$ cat src/rtl/calc2_pkg.sv
// Shared command/response encodings and FSM state type for the calc2 requester port.
package calc2_pkg;

  localparam int unsigned CMD_W  = 4;
  localparam int unsigned RESP_W = 2;

  localparam logic [CMD_W-1:0] CMD_NOP = 4'd0;
  localparam logic [CMD_W-1:0] CMD_ADD = 4'd1;
  localparam logic [CMD_W-1:0] CMD_SUB = 4'd2;
  localparam logic [CMD_W-1:0] CMD_SHL = 4'd5;
  localparam logic [CMD_W-1:0] CMD_SHR = 4'd6;

  localparam logic [RESP_W-1:0] RESP_NONE    = 2'd0;
  localparam logic [RESP_W-1:0] RESP_OK      = 2'd1;
  localparam logic [RESP_W-1:0] RESP_ERR     = 2'd2;
  localparam logic [RESP_W-1:0] RESP_TIMEOUT = 2'd3;

  typedef enum logic [1:0] {
    ST_IDLE = 2'd0,
    ST_DRV1 = 2'd1,
    ST_DRV2 = 2'd2
  } state_e;

  // Any non-zero response code from the DUT is a real response, including 3.
  function automatic logic resp_present(input logic [RESP_W-1:0] resp);
    return resp != RESP_NONE;
  endfunction

endpackage

$ cat src/rtl/calc2_req_port_if.sv
// Operation, calc2 request/response and result signals of one requester port.
interface calc2_req_port_if
  import calc2_pkg::*;
#(
  parameter int unsigned DATA_W = 32,
  parameter int unsigned TAG_W  = 2
);
  localparam int unsigned NUM_TAGS = 1 << TAG_W;

  logic                op_valid;
  logic                op_ready;
  logic [CMD_W-1:0]    op_cmd;
  logic [DATA_W-1:0]   op_data1;
  logic [DATA_W-1:0]   op_data2;

  logic [CMD_W-1:0]    req_cmd_out;
  logic [DATA_W-1:0]   req_data_out;
  logic [TAG_W-1:0]    req_tag_out;

  logic [RESP_W-1:0]   resp_in;
  logic [DATA_W-1:0]   resp_data_in;
  logic [TAG_W-1:0]    resp_tag_in;

  logic                res_valid;
  logic [RESP_W-1:0]   res_resp;
  logic [DATA_W-1:0]   res_data;
  logic [TAG_W-1:0]    res_tag;
  logic [CMD_W-1:0]    res_cmd;
  logic [NUM_TAGS-1:0] busy_tags;
  logic                err_timeout;
  logic                err_unexpected;

  // Requester side: the calc2_req_port itself.
  modport master (
    input  op_valid, op_cmd, op_data1, op_data2,
    input  resp_in, resp_data_in, resp_tag_in,
    output op_ready,
    output req_cmd_out, req_data_out, req_tag_out,
    output res_valid, res_resp, res_data, res_tag, res_cmd,
    output busy_tags, err_timeout, err_unexpected
  );

  // Environment side: traffic source, DUT pins and result sink.
  modport slave (
    output op_valid, op_cmd, op_data1, op_data2,
    output resp_in, resp_data_in, resp_tag_in,
    input  op_ready,
    input  req_cmd_out, req_data_out, req_tag_out,
    input  res_valid, res_resp, res_data, res_tag, res_cmd,
    input  busy_tags, err_timeout, err_unexpected
  );

endinterface

$ cat src/rtl/calc2_tag_pool.sv
// Outstanding-tag bitmap with lowest-free allocation and single-tag release.
module calc2_tag_pool #(
  parameter  int unsigned TAG_W    = 2,
  localparam int unsigned NUM_TAGS = 1 << TAG_W
) (
  input  logic                c_clk,
  input  logic                reset,
  input  logic                alloc_en,
  input  logic                release_en,
  input  logic [TAG_W-1:0]    release_tag,
  output logic [TAG_W-1:0]    alloc_tag,
  output logic                any_free,
  output logic [NUM_TAGS-1:0] busy
);

  logic [NUM_TAGS-1:0] busy_q;
  logic [NUM_TAGS-1:0] busy_d;

  // Lowest free tag of the pre-edge mask; a tag freed this edge is offered next cycle.
  always_comb begin
    alloc_tag = '0;
    for (int i = NUM_TAGS - 1; i >= 0; i--) begin
      if (!busy_q[i]) alloc_tag = TAG_W'(i);
    end
  end

  assign any_free = ~&busy_q;

  always_comb begin
    busy_d = busy_q;
    if (alloc_en)   busy_d[alloc_tag]   = 1'b1;
    if (release_en) busy_d[release_tag] = 1'b0;
  end

  always_ff @(posedge c_clk) begin
    if (reset) busy_q <= '0;
    else       busy_q <= busy_d;
  end

  assign busy = busy_q;

endmodule

$ cat src/rtl/calc2_req_port.sv
// calc2 requester: accepts ops, drives the two-cycle request, matches responses by tag, retires timeouts.
module calc2_req_port
  import calc2_pkg::*;
#(
  parameter int unsigned DATA_W         = 32,
  parameter int unsigned TAG_W          = 2,
  parameter int unsigned TIMEOUT_CYCLES = 64
) (
  input logic              c_clk,
  input logic              reset,
  calc2_req_port_if.master bus
);

  localparam int unsigned NUM_TAGS = 1 << TAG_W;
  localparam int unsigned CNT_W    = $clog2(TIMEOUT_CYCLES + 1);
  localparam logic [CNT_W-1:0] AGE_MAX = CNT_W'(TIMEOUT_CYCLES);

  state_e              state_q, state_d;
  logic [TAG_W-1:0]    tag_q, tag_d;
  logic [DATA_W-1:0]   data2_q, data2_d;

  logic [CMD_W-1:0]    req_cmd_q, req_cmd_d;
  logic [DATA_W-1:0]   req_data_q, req_data_d;
  logic [TAG_W-1:0]    req_tag_q, req_tag_d;

  logic                res_valid_q, res_valid_d;
  logic [RESP_W-1:0]   res_resp_q, res_resp_d;
  logic [DATA_W-1:0]   res_data_q, res_data_d;
  logic [TAG_W-1:0]    res_tag_q, res_tag_d;
  logic [CMD_W-1:0]    res_cmd_q, res_cmd_d;
  logic                err_timeout_q, err_timeout_d;
  logic                err_unexpected_q, err_unexpected_d;

  logic [CMD_W-1:0]    cmd_tbl_q [NUM_TAGS];
  logic [CMD_W-1:0]    cmd_tbl_d [NUM_TAGS];
  logic [CNT_W-1:0]    age_q [NUM_TAGS];
  logic [CNT_W-1:0]    age_d [NUM_TAGS];

  logic [TAG_W-1:0]    alloc_tag;
  logic                any_free;
  logic [NUM_TAGS-1:0] busy;
  logic                release_en;
  logic [TAG_W-1:0]    release_tag;

  logic                accept;
  logic                resp_seen;
  logic                resp_hit;
  logic                to_any;
  logic [TAG_W-1:0]    to_tag;

  calc2_tag_pool #(
    .TAG_W (TAG_W)
  ) u_tag_pool (
    .c_clk       (c_clk),
    .reset       (reset),
    .alloc_en    (accept),
    .release_en  (release_en),
    .release_tag (release_tag),
    .alloc_tag   (alloc_tag),
    .any_free    (any_free),
    .busy        (busy)
  );

  // Ready is combinational so a tag freed on one edge can be taken on the next.
  assign bus.op_ready = !reset && (state_q != ST_DRV1) && any_free;
  assign accept       = bus.op_valid && bus.op_ready;

  assign resp_seen = resp_present(bus.resp_in);
  assign resp_hit  = resp_seen && busy[bus.resp_tag_in];

  // Lowest busy tag whose age counter has saturated.
  always_comb begin
    to_any = 1'b0;
    to_tag = '0;
    for (int i = NUM_TAGS - 1; i >= 0; i--) begin
      if (busy[i] && (age_q[i] == AGE_MAX)) begin
        to_any = 1'b1;
        to_tag = TAG_W'(i);
      end
    end
  end

  // Next state and request-pin values for the following cycle.
  always_comb begin
    state_d    = state_q;
    tag_d      = tag_q;
    data2_d    = data2_q;
    cmd_tbl_d  = cmd_tbl_q;
    req_cmd_d  = '0;
    req_data_d = '0;
    req_tag_d  = '0;

    unique case (state_q)
      ST_IDLE, ST_DRV2: begin
        if (accept) begin
          state_d              = ST_DRV1;
          tag_d                = alloc_tag;
          data2_d              = bus.op_data2;
          cmd_tbl_d[alloc_tag] = bus.op_cmd;
          req_cmd_d            = bus.op_cmd;
          req_data_d           = bus.op_data1;
          req_tag_d            = alloc_tag;
        end else begin
          state_d = ST_IDLE;
        end
      end
      ST_DRV1: begin
        state_d    = ST_DRV2;
        req_data_d = data2_q;
        req_tag_d  = tag_q;
      end
      default: state_d = ST_IDLE;
    endcase
  end

  // Result selection: a matched DUT response wins; a timeout waits for a free slot.
  always_comb begin
    res_valid_d      = 1'b0;
    res_resp_d       = RESP_NONE;
    res_data_d       = '0;
    res_tag_d        = '0;
    res_cmd_d        = '0;
    err_timeout_d    = 1'b0;
    err_unexpected_d = 1'b0;
    release_en       = 1'b0;
    release_tag      = '0;

    if (resp_hit) begin
      res_valid_d = 1'b1;
      res_resp_d  = bus.resp_in;
      res_data_d  = bus.resp_data_in;
      res_tag_d   = bus.resp_tag_in;
      res_cmd_d   = cmd_tbl_q[bus.resp_tag_in];
      release_en  = 1'b1;
      release_tag = bus.resp_tag_in;
    end else if (to_any) begin
      res_valid_d   = 1'b1;
      res_resp_d    = RESP_TIMEOUT;
      res_tag_d     = to_tag;
      res_cmd_d     = cmd_tbl_q[to_tag];
      err_timeout_d = 1'b1;
      release_en    = 1'b1;
      release_tag   = to_tag;
    end

    if (resp_seen && !resp_hit) err_unexpected_d = 1'b1;
  end

  // Per-tag age: cleared on allocation, counts while busy, saturates at the timeout.
  always_comb begin
    age_d = age_q;
    for (int i = 0; i < NUM_TAGS; i++) begin
      if (accept && (alloc_tag == TAG_W'(i))) begin
        age_d[i] = '0;
      end else if (busy[i] && (age_q[i] != AGE_MAX)) begin
        age_d[i] = age_q[i] + CNT_W'(1);
      end
    end
  end

  always_ff @(posedge c_clk) begin
    if (reset) begin
      state_q          <= ST_IDLE;
      tag_q            <= '0;
      data2_q          <= '0;
      req_cmd_q        <= '0;
      req_data_q       <= '0;
      req_tag_q        <= '0;
      res_valid_q      <= 1'b0;
      res_resp_q       <= RESP_NONE;
      res_data_q       <= '0;
      res_tag_q        <= '0;
      res_cmd_q        <= '0;
      err_timeout_q    <= 1'b0;
      err_unexpected_q <= 1'b0;
      for (int i = 0; i < NUM_TAGS; i++) begin
        cmd_tbl_q[i] <= '0;
        age_q[i]     <= '0;
      end
    end else begin
      state_q          <= state_d;
      tag_q            <= tag_d;
      data2_q          <= data2_d;
      req_cmd_q        <= req_cmd_d;
      req_data_q       <= req_data_d;
      req_tag_q        <= req_tag_d;
      res_valid_q      <= res_valid_d;
      res_resp_q       <= res_resp_d;
      res_data_q       <= res_data_d;
      res_tag_q        <= res_tag_d;
      res_cmd_q        <= res_cmd_d;
      err_timeout_q    <= err_timeout_d;
      err_unexpected_q <= err_unexpected_d;
      cmd_tbl_q        <= cmd_tbl_d;
      age_q            <= age_d;
    end
  end

  assign bus.req_cmd_out    = req_cmd_q;
  assign bus.req_data_out   = req_data_q;
  assign bus.req_tag_out    = req_tag_q;
  assign bus.res_valid      = res_valid_q;
  assign bus.res_resp       = res_resp_q;
  assign bus.res_data       = res_data_q;
  assign bus.res_tag        = res_tag_q;
  assign bus.res_cmd        = res_cmd_q;
  assign bus.busy_tags      = busy;
  assign bus.err_timeout    = err_timeout_q;
  assign bus.err_unexpected = err_unexpected_q;

endmodule

$ cat src/flat_wrapper.sv
// flat-port wrapper written by rule: the top's interface ports become plain ports
module calc2_req_port_flat import calc2_pkg::*;
#(
  parameter int unsigned DATA_W         = 32,
  parameter int unsigned TAG_W          = 2,
  parameter int unsigned TIMEOUT_CYCLES = 64
)
  (c_clk, reset, bus_op_valid, bus_op_cmd, bus_op_data1, bus_op_data2, bus_resp_in, bus_resp_data_in, bus_resp_tag_in, bus_op_ready, bus_req_cmd_out, bus_req_data_out, bus_req_tag_out, bus_res_valid, bus_res_resp, bus_res_data, bus_res_tag, bus_res_cmd, bus_busy_tags, bus_err_timeout, bus_err_unexpected);
  calc2_req_port_if #(.DATA_W(DATA_W), .TAG_W(TAG_W)) bus_i ();
  input logic c_clk;
  input logic reset;
  input wire logic [$bits(bus_i.op_valid)-1:0] bus_op_valid;
  input wire logic [$bits(bus_i.op_cmd)-1:0] bus_op_cmd;
  input wire logic [$bits(bus_i.op_data1)-1:0] bus_op_data1;
  input wire logic [$bits(bus_i.op_data2)-1:0] bus_op_data2;
  input wire logic [$bits(bus_i.resp_in)-1:0] bus_resp_in;
  input wire logic [$bits(bus_i.resp_data_in)-1:0] bus_resp_data_in;
  input wire logic [$bits(bus_i.resp_tag_in)-1:0] bus_resp_tag_in;
  output wire logic [$bits(bus_i.op_ready)-1:0] bus_op_ready;
  output wire logic [$bits(bus_i.req_cmd_out)-1:0] bus_req_cmd_out;
  output wire logic [$bits(bus_i.req_data_out)-1:0] bus_req_data_out;
  output wire logic [$bits(bus_i.req_tag_out)-1:0] bus_req_tag_out;
  output wire logic [$bits(bus_i.res_valid)-1:0] bus_res_valid;
  output wire logic [$bits(bus_i.res_resp)-1:0] bus_res_resp;
  output wire logic [$bits(bus_i.res_data)-1:0] bus_res_data;
  output wire logic [$bits(bus_i.res_tag)-1:0] bus_res_tag;
  output wire logic [$bits(bus_i.res_cmd)-1:0] bus_res_cmd;
  output wire logic [$bits(bus_i.busy_tags)-1:0] bus_busy_tags;
  output wire logic [$bits(bus_i.err_timeout)-1:0] bus_err_timeout;
  output wire logic [$bits(bus_i.err_unexpected)-1:0] bus_err_unexpected;
  assign bus_i.op_valid = bus_op_valid;
  assign bus_i.op_cmd = bus_op_cmd;
  assign bus_i.op_data1 = bus_op_data1;
  assign bus_i.op_data2 = bus_op_data2;
  assign bus_i.resp_in = bus_resp_in;
  assign bus_i.resp_data_in = bus_resp_data_in;
  assign bus_i.resp_tag_in = bus_resp_tag_in;
  assign bus_op_ready = bus_i.op_ready;
  assign bus_req_cmd_out = bus_i.req_cmd_out;
  assign bus_req_data_out = bus_i.req_data_out;
  assign bus_req_tag_out = bus_i.req_tag_out;
  assign bus_res_valid = bus_i.res_valid;
  assign bus_res_resp = bus_i.res_resp;
  assign bus_res_data = bus_i.res_data;
  assign bus_res_tag = bus_i.res_tag;
  assign bus_res_cmd = bus_i.res_cmd;
  assign bus_busy_tags = bus_i.busy_tags;
  assign bus_err_timeout = bus_i.err_timeout;
  assign bus_err_unexpected = bus_i.err_unexpected;
  calc2_req_port #(.DATA_W(DATA_W), .TAG_W(TAG_W), .TIMEOUT_CYCLES(TIMEOUT_CYCLES)) u_core (.c_clk(c_clk), .reset(reset), .bus(bus_i));
endmodule
$ cat config.mk
export PLATFORM = ihp-sg13g2
export DESIGN_NAME = calc2_req_port_flat
export DESIGN_NICKNAME = d
export VERILOG_FILES = /design/src/rtl/calc2_pkg.sv /design/src/rtl/calc2_req_port_if.sv /design/src/rtl/calc2_tag_pool.sv /design/src/rtl/calc2_req_port.sv /design/src/flat_wrapper.sv
export SDC_FILE = /design/constraint.sdc
export NUM_CORES = 1
export LEC_CHECK = 0
export BUFFER_PORTS_ARGS = -buffer_cell sg13g2_buf_2
export CAP_MARGIN = 30
export CELL_PAD_IN_SITES_DETAIL_PLACEMENT = 1
export CELL_PAD_IN_SITES_GLOBAL_PLACEMENT = 2
export CORE_ASPECT_RATIO = 1.4
export CORE_MARGIN = 25
export CORE_UTILIZATION = 39
export CTS_CLUSTER_DIAMETER = 200
export DETAILED_ROUTE_END_ITERATION = 16
export PLACE_DENSITY = 0.95
export SYNTH_ARGS = -nofsm -noshare
export SYNTH_HDL_FRONTEND = slang
export SYNTH_HIERARCHICAL = 1
export SYNTH_SLANG_ARGS = --single-unit
$ cat constraint.sdc
create_clock -name c_clk -period 3 [get_ports c_clk]
set_clock_uncertainty 0.05 [all_clocks]
set_input_delay 0.45 -clock c_clk [delete_from_list [all_inputs] [get_ports c_clk]]
set_output_delay 0.45 -clock c_clk [all_outputs]
set_load 0.02 [all_outputs]
$ cat ihp-sg13g2_excerpts/config.mk
# From ihp-sg13g2/config.mk (excerpt)
# A value set with ?= is a default, which the design's own settings replace.
export DONT_USE_CELLS += \
sg13g2_lgcp_1 \
sg13g2_sighold \
sg13g2_slgcp_1 \
sg13g2_dfrbp_2
export CORE_MARGIN ?= 17.5
export PLACE_DENSITY ?= 0.65
export MIN_ROUTING_LAYER    ?= Metal2
export MAX_ROUTING_LAYER    ?= Metal5
$ cat ihp-sg13g2_excerpts/tech.lef
# From ihp-sg13g2/lef/sg13g2_tech.lef (excerpt)
LAYER Metal2
  TYPE ROUTING ;
  DIRECTION VERTICAL ;
  PITCH 0.48 ;
  WIDTH 0.20 ;
END Metal2
LAYER Metal3
  TYPE ROUTING ;
  DIRECTION HORIZONTAL ;
  PITCH 0.42 ;
  WIDTH 0.20 ;
END Metal3
LAYER Metal4
  TYPE ROUTING ;
  DIRECTION VERTICAL ;
  PITCH 0.48 ;
  WIDTH 0.20 ;
END Metal4
LAYER Metal5
  TYPE ROUTING ;
  DIRECTION HORIZONTAL ;
  PITCH 0.42 ;
  WIDTH 0.20 ;
END Metal5
# From ihp-sg13g2/lef/sg13g2_stdcell.lef (excerpt)
SITE CoreSite
  CLASS CORE ;
  SIZE 0.48 BY 3.78 ;
END CoreSite
$ cat ihp-sg13g2_excerpts/setRC.tcl
# From ihp-sg13g2/setRC.tcl (excerpt)
# kohm/um and pF/um, for estimates until the routed wires are extracted.
set_layer_rc -layer Metal2 -resistance 2.53519E-03 -capacitance 1.69121E-04
set_layer_rc -layer Metal3 -resistance 1.54329E-03 -capacitance 1.82832E-04
set_layer_rc -layer Metal4 -resistance 6.31424E-04 -capacitance 1.66454E-04
set_layer_rc -layer Metal5 -resistance 6.84051E-04 -capacitance 8.57431E-05
set_wire_rc -signal -resistance 2.07259E-03 -capacitance 1.73072E-04
set_wire_rc -clock -resistance 2.48603E-03 -capacitance 1.44812E-04
$ cat ihp-sg13g2_excerpts/cells.lib
/* An excerpt, not the whole library; the values are those that the flow read. Cells: for some kinds
   of gate, the type with the most instances after synthesis (run 1). It also covers part of the
   worst setup path after synthesis (run 1). Delay tables are given for some arcs of that path.
   Other cells, attributes and tables are omitted. */
/* ihp-sg13g2/lib/sg13g2_stdcell_typ_1p20V_25C.lib */
library (sg13g2_stdcell_typ_1p20V_25C) {
  delay_model : table_lookup;
  capacitive_load_unit (1,pf);
  leakage_power_unit : "1pW";
  time_unit : "1ns";
  voltage_unit : "1V";
  nom_temperature : 25;
  nom_voltage : 1.2;
  operating_conditions (sg13g2_stdcell_typ_1p20V_25C) {
    process : 1;
    temperature : 25;
    voltage : 1.2;
  }
  lu_table_template (TIMING_DELAY_7x7ds1) {
    variable_1 : input_net_transition;
    variable_2 : total_output_net_capacitance;
  }
  cell (sg13g2_and2_1) {
    area : 9.072;
    cell_leakage_power : 137.61;
    pin (X) {
      direction : "output";
      function : "(A*B)";
      max_capacitance : 0.3;
    }
    pin (A) {
      direction : "input";
      capacitance : 0.00254256;
    }
    pin (B) {
      direction : "input";
      capacitance : 0.00253612;
    }
  }
  cell (sg13g2_dfrbpq_1) {
    area : 48.9888;
    cell_leakage_power : 510.516;
    pin (Q) {
      direction : "output";
      function : "IQ";
      max_capacitance : 0.3;
    }
    pin (CLK) {
      direction : "input";
      capacitance : 0.00276968;
    }
    pin (D) {
      direction : "input";
      capacitance : 0.00141962;
    }
    pin (RESET_B) {
      direction : "input";
      capacitance : 0.00508666;
    }
    ff (IQ,IQN) {
      clear : "RESET_B'";
      clocked_on : "CLK";
      next_state : "D";
    }
  }
  cell (sg13g2_inv_1) {
    area : 5.4432;
    pin (Y) {
      direction : "output";
      function : "!(A)";
      max_capacitance : 0.3;
      timing () {
        related_pin : "A";
        timing_sense : negative_unate;
        timing_type : combinational;
        cell_fall (TIMING_DELAY_7x7ds1) {
          index_1 ("0.0186, 0.0966, 0.174, 0.3294, 0.6408, 1.263, 2.5074");
          index_2 ("0.001, 0.0234, 0.039, 0.0648, 0.108, 0.18, 0.3");
          values ( \
            "0.0198838, 0.0721482, 0.106608, 0.163526, 0.258838, 0.417664, 0.68239", \
            "0.0396842, 0.11785, 0.155482, 0.21366, 0.309006, 0.467732, 0.732414", \
            "0.0504068, 0.151895, 0.196172, 0.259858, 0.357974, 0.517016, 0.781368", \
            "0.0639681, 0.20284, 0.259958, 0.33725, 0.447722, 0.613551, 0.87889", \
            "0.0825663, 0.278092, 0.355484, 0.457674, 0.59548, 0.788178, 1.07181", \
            "0.10692, 0.382434, 0.493138, 0.633677, 0.820791, 1.06594, 1.40599", \
            "0.138582, 0.518518, 0.678865, 0.883179, 1.1421, 1.4823, 1.92415" \
          );
        }
      }
    }
    pin (A) {
      direction : "input";
      capacitance : 0.00286745;
    }
  }
  cell (sg13g2_nand2_1) {
    area : 7.2576;
    cell_leakage_power : 81.2456;
    pin (Y) {
      direction : "output";
      function : "!(A*B)";
      max_capacitance : 0.3;
    }
    pin (A) {
      direction : "input";
      capacitance : 0.00288593;
    }
    pin (B) {
      direction : "input";
      capacitance : 0.00297812;
    }
  }
  cell (sg13g2_nand3b_1) {
    area : 12.7008;
    pin (Y) {
      direction : "output";
      function : "!(!A_N*B*C)";
      max_capacitance : 0.3;
      timing () {
        related_pin : "C";
        timing_sense : negative_unate;
        timing_type : combinational;
        cell_fall (TIMING_DELAY_7x7ds1) {
          index_1 ("0.0186, 0.0966, 0.174, 0.3294, 0.6408, 1.263, 2.5074");
          index_2 ("0.001, 0.0234, 0.039, 0.0648, 0.108, 0.18, 0.3");
          values ( \
            "0.0602347, 0.196311, 0.289526, 0.443685, 0.701302, 1.13078, 1.84671", \
            "0.0852217, 0.226951, 0.320666, 0.475036, 0.733121, 1.16292, 1.87931", \
            "0.10193, 0.253028, 0.347963, 0.502714, 0.761096, 1.19073, 1.90678", \
            "0.125252, 0.297875, 0.3982, 0.556315, 0.81563, 1.24579, 1.96327", \
            "0.156048, 0.372453, 0.48493, 0.655241, 0.923731, 1.35708, 2.07363", \
            "0.194118, 0.488339, 0.623842, 0.820704, 1.115, 1.57035, 2.29791", \
            "0.252543, 0.653643, 0.835225, 1.07949, 1.42691, 1.93549, 2.71271" \
          );
        }
      }
    }
    pin (A_N) {
      direction : "input";
      capacitance : 0.00222256;
    }
    pin (B) {
      direction : "input";
      capacitance : 0.00297309;
    }
    pin (C) {
      direction : "input";
      capacitance : 0.00298984;
    }
  }
  cell (sg13g2_nor4_2) {
    area : 21.7728;
    pin (Y) {
      direction : "output";
      function : "!(A+B+C+D)";
      max_capacitance : 0.6;
      timing () {
        related_pin : "C";
        timing_sense : negative_unate;
        timing_type : combinational;
        cell_rise (TIMING_DELAY_7x7ds1) {
          index_1 ("0.0186, 0.0966, 0.174, 0.3294, 0.6408, 1.263, 2.5074");
          index_2 ("0.001, 0.0468, 0.078, 0.1296, 0.216, 0.36, 0.6");
          values ( \
            "0.0914896, 0.366506, 0.550948, 0.855455, 1.36546, 2.2153, 3.6316", \
            "0.115165, 0.392629, 0.577629, 0.883228, 1.39341, 2.24354, 3.6603", \
            "0.13108, 0.416917, 0.602156, 0.908036, 1.41844, 2.26848, 3.6865", \
            "0.153907, 0.466131, 0.653109, 0.959166, 1.47017, 2.32141, 3.73868", \
            "0.184139, 0.555214, 0.753106, 1.06475, 1.57717, 2.42881, 3.84633", \
            "0.230443, 0.693614, 0.92144, 1.25852, 1.78741, 2.64101, 4.05772", \
            "0.308915, 0.898428, 1.17894, 1.57503, 2.16212, 3.05847, 4.48963" \
          );
        }
      }
    }
    pin (A) {
      direction : "input";
      capacitance : 0.00575888;
    }
    pin (B) {
      direction : "input";
      capacitance : 0.00571716;
    }
    pin (C) {
      direction : "input";
      capacitance : 0.00567206;
    }
    pin (D) {
      direction : "input";
      capacitance : 0.00553397;
    }
  }
}
Cells and area after synthesis (run 1), for the excerpt's cell types

Cells by type:

| cell             | count | total area (sq um) |
|---|---|---|
| dfrbpq_1         | 165   | 8083.2 |
| nand2_1          | 95    | 689.5 |
| and2_1           | 53    | 480.8 |
| inv_1            | 48    | 261.3 |
| nand3b_1         | 5     | 63.5 |
| nor4_2           | 2     | 43.5 |
| other types (27) | 302   | 3266.4 |
| all cells        | 670   | 12888.2 |

Cell delays on the worst setup path before layout (run 1)

Ideal clock, no wire load.

Kind: in2reg
Input arrival: 0.4500 ns

Arc by arc:

| cell     | arc    | transitions  | input transition (ns) | output load (pF) | arc delay (ns) | arrival at the output (ns) |
|---|---|---|---|---|---|---|
| inv_1    | A to Y | rise to fall | 0.0000                | 0.0056           | 0.0247         | 0.4747 |
| nor4_2   | C to Y | fall to rise | 0.0203                | 0.0325           | 0.2812         | 0.7559 |
| nand2b_2 | B to Y | rise to fall | 0.3277                | 0.0036           | 0.0863         | 0.8422 |
| buf_4    | A to X | fall to fall | 0.0682                | 0.0402           | 0.1137         | 0.9559 |
| inv_8    | A to Y | fall to rise | 0.0461                | 0.0210           | 0.0296         | 0.9854 |
| nand3b_1 | C to Y | rise to fall | 0.0232                | 0.0036           | 0.0772         | 1.0627 |
| buf_4    | A to X | fall to fall | 0.0644                | 0.0200           | 0.0977         | 1.1604 |
| mux2_1   | S to X | fall to rise | 0.0316                | 0.0026           | 0.1260         | 1.2864 |
| and2_1   | B to X | rise to rise | 0.0314                | 0.0014           | 0.0772         | 1.3636 |

Data arrival time: 1.3636 ns
Required time: 2.8331 ns
Setup slack: 1.4694 ns

==> results_dict.tcl, run 1 <==
set metrics [dict create \
    outcome "finished with violations" \
    violations "max-fanout violations" \
    end_kind "flip-flop" \
    antenna_found_initial 0 \
    hold_ws_ps 174.5 \
    fmax_mhz 511.2 \
    post-cts-setup-buffer-count 0 \
    synthesis.instances 670 \
    nWellTaps 0 \
    maxCapViolCount 0 \
    cts_tree "done" \
    postRouteAntennaNets 0 \
    yosysWarnings 5 \
    finalPower_w 0.005600 \
    ys_seq_area_share_pct 62.72 \
    postSynthAreaPerCell_um2 19.24 \
    period_share_pct 65.21 \
    grt_max_degree 17 \
    die_y_um 265.1 \
    vias 5500 \
    power_frac_comb_pct 4.0 \
    port_buffers 192 \
    ctsHoldBuffers 0 \
    cts_resized 0 \
    hp-class "primary input to flip-flop" \
    cts-root-buf "buf_8" \
    sw_frac_of_total_pct 15.65 \
    die_w_um 203.6 \
    p_leak_nw 946.0 \
    clk_latency_ps 380 \
    drive_gt1_share_pct 22.84 \
    htree_levels 5 \
    synthesis.area_um2 12890 \
    nNetsFinal 1181 \
    cp.arrival_ps 2140 \
    ios 193 \
    clkTransAtPathRegs_ps 30 \
    internal_power_w 0.004723 \
    first_global_vias 6028 \
    required_ps 3190 \
    vias_per_cell 5.107 \
    ys_types 33 \
    maxSlewViolCount 0 \
    rsz0062_at_grt "false" \
    cts_buffer_depth 3 \
    wl_per_cell_um 27.16 \
    synth-seq-cells 165 \
    drt_iter0_drc 284 \
    die_area_um2 53990 \
    cp-start-kind "flip-flop" \
    numCtsBuffers 49 \
    setup_viol 0 \
    areaGrowthSynthToFinish_pct 33.81 \
    hold_viol 0 \
    peakVddDrop_mv 3.255 \
    grt_pass1_wl_um 43750 \
    gp_congestion 0.5864 \
    drc 0 \
    n_antenna_cell 0 \
    start_util_pct 39.77 \
    cts_sinks 165 \
    finalSetupTns_ps 0 \
    p_per_area_nw_per_um2 324.7 \
    slew_headroom_pct 80.87 \
    drv_fanout 1 \
    p_switching_w 0.0008762 \
    dr.pass1.iters 4 \
    routed_wl_um 29250 \
    grt_remaining_overflow 0 \
    pwr-share-clk_pct 41.3 \
    place_hpwl_um 23440 \
    rows 56 \
    grt_use_total_pct 7.308 \
    p_seq_share_pct 54.7 \
    path_max_fanout 7 \
    layout_min_cycle_time_ps 1956 \
    worstMarginPinSlew_ps 479.6 \
    core_area_um2 32410 \
    crit_type "flip-flop to flip-flop" \
]
==> power groups by stage <==
| stage | registers [W] | clock network [W] | logic, W |
|---|---|---|---|
| 2_1_floorplan | 0.00310 | 0 | 0.000105 |
| 3_3_place_gp | 0.00309 | 0 | 0.000216 |
| 3_5_place_dp | 0.00309 | 0 | 0.000220 |
| 4_1_cts | 0.00307 | 0.00234 | 0.000221 |
| 5_1_grt | 0.00307 | 0.00245 | 0.000249 |
| 6_report | 0.00306 | 0.00231 | 0.000222 |
==> path summary, 6_finish.rpt <==
path	depth (start not counted)	startpoint	endpoint	slack, ps
setup / recovery	6	u_core/u_tag_pool/busy[3]$_SDFF_PP0_	u_core/u_tag_pool/busy[0]$_SDFF_PP0_	1040
setup reg to reg	6	u_core/u_tag_pool/busy[3]$_SDFF_PP0_	u_core/u_tag_pool/busy[0]$_SDFF_PP0_	1040
hold / removal	2	bus_resp_data_in[9]	u_core/bus.res_data[9]$_SDFF_PP0_	170
hold reg to reg	2	u_core/data2_q[18]$_SDFFE_PP0P_	u_core/data2_q[18]$_SDFFE_PP0P_	250
==> metal layers <==
metal / routed length, µm / vias up / global-route usage, %
Metal2: 15190 / 2422 / 17.85
Metal4: 495 / 0 / 0.06569
Metal1: - / 3010 / -
Metal5: 0 / - / 0
Metal3: 13560 / 68 / 11.96
==> critical path: stages, from the launching register on <==
cell      delay [ps]
dfrbpq_1         220
nor2b_1          180
nand4_1          450
a221oi_1         460
mux2_1           250
inv_1             70
a221oi_1         130
==> cell type report <==
type                    count  area, µm²
fillers                  2163      15160
flip-flops and latches    165       8083
multi-input cells         410       4110
repair buffers            234       2047
clock buffers              49       1504
tie cells                 165       1198
inverters                  49      279.4
clock inverters             5      27.22
==> per-stage QoR <==
step | instance area [µm²] | std cells | util, % | setup WS (ps)
2_1_floorplan | 14070 | 833 | - | 1469
3_3_place_gp | 15720 | 1023 | 48.49 | 1068
3_5_place_dp | 15720 | 1023 | 48.49 | 1073
4_1_cts | 17250 | 1077 | 53.21 | 1035
5_1_grt | 17250 | 1077 | 53.21 | 922.4
6_report | 17250 | 1077 | 53.21 | 1044
==> sequential cells by signal, indices dropped and copies added, names as in the netlist <==
name and cells:
u_core/bus.res_valid 1, u_core/bus.req_tag_out 2, u_core/bus.err_timeout 1, u_core/tag_q 2, u_core/age_q 28, u_core/bus.res_cmd 4, u_core/bus.res_tag 2, u_core/cmd_tbl_q 16
u_core/u_tag_pool/busy 4, u_core/bus.err_unexpected 1, u_core/data2_q 32, u_core/bus.req_data_out 32, u_core/bus.req_cmd_out 4, u_core/bus.res_data 32, u_core/bus.res_resp 2, u_core/state_q 2
==> synthesized netlist by cell type (all sizes together) <==
| master | n | area, µm² |
|---|---|---|
| a21o | 3 | 38.10 |
| a21oi | 50 | 453.6 |
| a221oi | 9 | 130.6 |
| a22oi | 34 | 368.9 |
| and2 | 53 | 480.8 |
| and3 | 1 | 12.70 |
| and4 | 6 | 87.09 |
| buf | 44 | 402.8 |
| dfrbpq | 165 | 8083 |
| inv | 49 | 279.4 |
| mux2 | 13 | 235.9 |
| mux4 | 5 | 190.5 |
| nand2 | 95 | 689.5 |
| nand2b | 5 | 50.80 |
| nand3 | 29 | 263.1 |
| nand3b | 5 | 63.50 |
| nand4 | 8 | 87.09 |
| nor2 | 40 | 290.3 |
| nor2b | 9 | 85.28 |
| nor3 | 2 | 18.14 |
| nor4 | 2 | 43.55 |
| o21ai | 9 | 81.65 |
| or2 | 5 | 45.36 |
| or4 | 3 | 43.55 |
| tiehi | 2 | 14.52 |
| xnor2 | 8 | 116.1 |
| xor2 | 16 | 232.2 |
==> layout by cell type, fill, tap and decap left out, types with 9 or more instances in the layout <==
master and instances:
buf_2 192, dfrbpq_1 165, tiehi 165, nand2_1 95, inv_1 53, and2_1 53, a21oi_1 50, buf_1 42
nor2_1 40, a22oi_1 34, buf_8 33, nand3_1 29, buf_16 16, xor2_1 16, mux2_1 13, o21ai_1 9
a221oi_1 9
==> kinds of logic after synthesis <==
family          count (synthesis)  synth area share (%)
simple gates                  263                 17.54
flops                         165                 62.72
compound gates                105                 8.324
buf+inv                        93                 5.293
xor+xnor                       24                 2.703
mux                            18                 3.308
other cells                     2                0.1126
Note: power is estimated with default switching activity, not from simulation.
==> inputs of run 2 (changes only) <==
--- a/config.mk
+++ b/config.mk
@@ -5,16 +5,17 @@
 export SDC_FILE = /design/constraint.sdc
 export NUM_CORES = 1
 export LEC_CHECK = 0
+export ABC_AREA = 1
 export BUFFER_PORTS_ARGS = -buffer_cell sg13g2_buf_2
 export CAP_MARGIN = 30
 export CELL_PAD_IN_SITES_DETAIL_PLACEMENT = 1
 export CELL_PAD_IN_SITES_GLOBAL_PLACEMENT = 2
 export CORE_ASPECT_RATIO = 1.4
 export CORE_MARGIN = 25
-export CORE_UTILIZATION = 39
+export CORE_UTILIZATION = 31
 export CTS_CLUSTER_DIAMETER = 200
 export DETAILED_ROUTE_END_ITERATION = 16
-export PLACE_DENSITY = 0.95
+export PLACE_DENSITY = 0.86
 export SYNTH_ARGS = -nofsm -noshare
 export SYNTH_HDL_FRONTEND = slang
 export SYNTH_HIERARCHICAL = 1
==> constraint.sdc (replaced) <==
create_clock -name c_clk -period 1.7 [get_ports c_clk]
set_clock_uncertainty 0.05 [all_clocks]
set_input_delay 0.255 -clock c_clk [delete_from_list [all_inputs] [get_ports c_clk]]
set_output_delay 0.255 -clock c_clk [all_outputs]
set_load 0.02 [all_outputs]
==> run 2 against run 1 <==
  * The run still ends with max-fanout violations unresolved
  * Core utilization fell by 7.5 points
  * Clock power grew 77%
  * Via count is 11% higher
  * Count of clock-buffer cells in the layout unchanged
  * Wire length increased by 10%
  * Maximum frequency is 26% higher
==> results_dict.tcl, run 2 <==
set metrics [dict create \
    areaGrowthSynthToFinish_pct 43.76 \
    cts-root-buf "buf_8" \
    reg2reg_from "u_core/age_q[4]$_SDFFE_PP0P_" \
    cp-start-kind "flip-flop" \
    sw_frac_of_total_pct 16.22 \
    worstHoldPathCells 3 \
    nWellTaps 0 \
    path_buf_inv 0 \
    slowest_stage "nor3_1" \
    power_frac_comb_pct 5.7 \
    grt_remaining_overflow 0 \
    ys_seq_area_share_pct 63.61 \
    synthesis.area_um2 12710 \
    port_buffers 192 \
    drv_fanout 1 \
    whs_endpoint "u_core/data2_q[0]$_SDFFE_PP0P_" \
    grt_pass1_wl_um 48640 \
    cts_tree "done" \
    r2r_end "u_core/u_tag_pool/busy[3]$_SDFF_PP0_" \
    hp-start "bus_op_data2[0]" \
    reg2reg_depth 11 \
    hold_ws_ps 22.21 \
    drive_gt1_share_pct 22.30 \
    postRouteAntennaNets 0 \
    dp.cells 1111 \
    final_common_cell "buf_2" \
    finalPower_w 0.01012 \
    vias_per_cell 5.007 \
    ys_top_cells_by_area "dfrbpq_1 (64%), o21ai_1 (7.0%), a21oi_1 (5.3%), nand2_1 (5.0%), inv_1 (4.2%)" \
    rsz0062_at_grt "false" \
    required_ps 1900 \
    postSynthAreaPerCell_um2 17.34 \
    crit_top_cell "nand2_1" \
    violations "max-fanout violations" \
    hp-class "primary input to flip-flop" \
    grt_max_degree 17 \
    fmax_mhz 644.0 \
    p_leak_nw 1362 \
    layout_common_cells "buf_2 (200), dfrbpq_1 (165), tiehi (165), inv_1 (103), o21ai_1 (98)" \
    critPathTopFamily "simple AND/OR/NAND/NOR gates" \
    die_w_um 221.1 \
    dr.pass1.iters 4 \
    routed_wl_um 32190 \
    maxCapViolCount 0 \
    n_antenna_cell 0 \
    cts_sinks 165 \
    gp_congestion 0.5700 \
    start_util_pct 31.82 \
    ys_types 24 \
    drt_iter0_drc 224 \
    core_area_um2 39930 \
    yosysWarnings 5 \
    path_max_fanout 6 \
    layout_min_cycle_time_ps 1553 \
    ios 193 \
    hold_viol 0 \
    first_global_vias 6786 \
    pre_cts_slack_ps 96.88 \
    rows 62 \
    p_seq_share_pct 53.9 \
    die_area_um2 64030 \
    synthesis.instances 733 \
    finalSetupTns_ps 0 \
    htree_levels 5 \
    maxSlewViolCount 0 \
    clkTransAtPathRegs_ps 30 \
    peakVddDrop_mv 4.599 \
    crit_type "flip-flop to flip-flop" \
    cts_buffer_depth 3 \
    pwr-share-clk_pct 40.4 \
    p_per_area_nw_per_um2 554.0 \
    synth_commonest_cells "dfrbpq_1 (165), inv_1 (98), o21ai_1 (98), nand2_1 (88), a21oi_1 (74)" \
    drc 0 \
    layout.cells.non_filler 1224 \
    numCtsBuffers 49 \
    internal_power_w 0.008479 \
    vias 6128 \
    synth_top_area_share_pct 63.61 \
    worstMarginPinSlew_ps 238.9 \
    post-cts-setup-buffer-count 0 \
    cpPeakStageDelay_ps 190 \
    synth-seq-cells 165 \
    slew_headroom_pct 90.47 \
    clk_latency_ps 370 \
    setup_viol 0 \
    period_share_pct 91.34 \
    synth.most_common_cell "dfrbpq_1" \
    synth.largest_area_cell "dfrbpq_1" \
    synth_ff_type "dfrbpq_1" \
    nNetsFinal 1328 \
    end_kind "flip-flop" \
    die_y_um 289.6 \
    fin_ws_ps 147.3 \
    cp.arrival_ps 1760 \
    path_cells "nor2_1 > nand2_1 > nor3_1 > nand2b_1 > nor2b_2 > nand2_1 > nand2_1 > nand2_1 > nor2_1 > nor2_1 > nor2b_2" \
    rrSetupSlack_ps 150 \
    antenna_found_initial 0 \
    outcome "finished with violations" \
    p_switching_w 0.001642 \
    place_hpwl_um 24260 \
    wl_per_cell_um 26.30 \
    grt_use_total_pct 6.759 \
]
[run 2: cell types whose count changed after synthesis, sizes merged, moves of 16 or more]
cell   before  now
a21oi      50   74
a22oi      34    2
and2       53    0
buf        44   28
inv        49  103
nor2b       9   42
nor3        2   34
o21ai       9   98
xor2       16    0
[run 2: worst register-to-register path: cells and delay by family, from the launching register on]
kind	cells	stage delay (ps)
and+or+nand+nor	11	1220
DFF	1	180
[run 2: how the worst max path moves through the flow]
stage                     cells past startpoint  slack (ps)                                   end                                  from
after detailed placement                     12         100    u_core/bus.res_data[25]$_SDFF_PP0_                    bus_resp_tag_in[0]
final                                        11         150  u_core/u_tag_pool/busy[3]$_SDFF_PP0_          u_core/age_q[4]$_SDFFE_PP0P_
after CTS                                    12         160  u_core/u_tag_pool/busy[3]$_SDFF_PP0_          u_core/age_q[6]$_SDFFE_PP0P_
after global placement                       12         190    u_core/bus.res_data[24]$_SDFF_PP0_                    bus_resp_tag_in[0]
after floorplan                              11         400          u_core/tag_q[1]$_SDFFE_PP0P_  u_core/u_tag_pool/busy[0]$_SDFF_PP0_
after global routing                         12          20  u_core/u_tag_pool/busy[3]$_SDFF_PP0_          u_core/age_q[6]$_SDFFE_PP0P_
[run 2: what timing repair did]
| action | 4_1_cts | 5_1_grt |
|---|---|---|
| endpoints found under the setup margin | 0 | 8 |
| endpoints found under the hold margin | 58 | 1 |
| hold buffers | 58 | 1 |
| resized for setup | 0 | 1 |
[run 2: layout make-up]
class | instances | area [µm²]
clock buffer | 49 | 1504
multi-input combinational | 435 | 3790
clock inverter | 5 | 27.22
fill | 2738 | 21670
sequential | 165 | 8083
inverter | 103 | 569.7
timing repair buffer | 302 | 3097
tie | 165 | 1198
[run 2: cell families after synthesis]
logic type,Yosys count,synth area share [%]
DFF,165,63.61
AOI/OAI and AO/OA,178,12.85
and+or+nand+nor,257,16.98
buffers and inverters,131,6.453
other,2,0.1142
[run 2: routing by layer]
metal | vias up | GRT usage [%] | routed length, µm
Metal1 | 3319 | - | -
Metal5 | - | 0 | 0
Metal2 | 2743 | 16.63 | 17200
Metal4 | 0 | 0.1489 | 563
Metal3 | 66 | 10.81 | 14430
[run 2: metrics by stage]
stage | instance area, µm² | utilization [%]
final | 18270 | 45.75
after global routing | 18270 | 45.75
after CTS | 18250 | 45.70
after detailed placement | 15770 | 39.50
after global placement | 15770 | 39.50
after floorplan | 13890 | -
[run 2: power groups by stage]
| stage | Combinational, W | Sequential (W) | Clock, W |
|---|---|---|---|
| floorplan | 0.000216 | 0.00553 | 0 |
| CTS | 0.000565 | 0.00545 | 0.00417 |
| detailed placement | 0.000479 | 0.00550 | 0 |
| global route | 0.000640 | 0.00546 | 0.00436 |
| global placement | 0.000470 | 0.00550 | 0 |
| finish | 0.000573 | 0.00545 | 0.00409 |
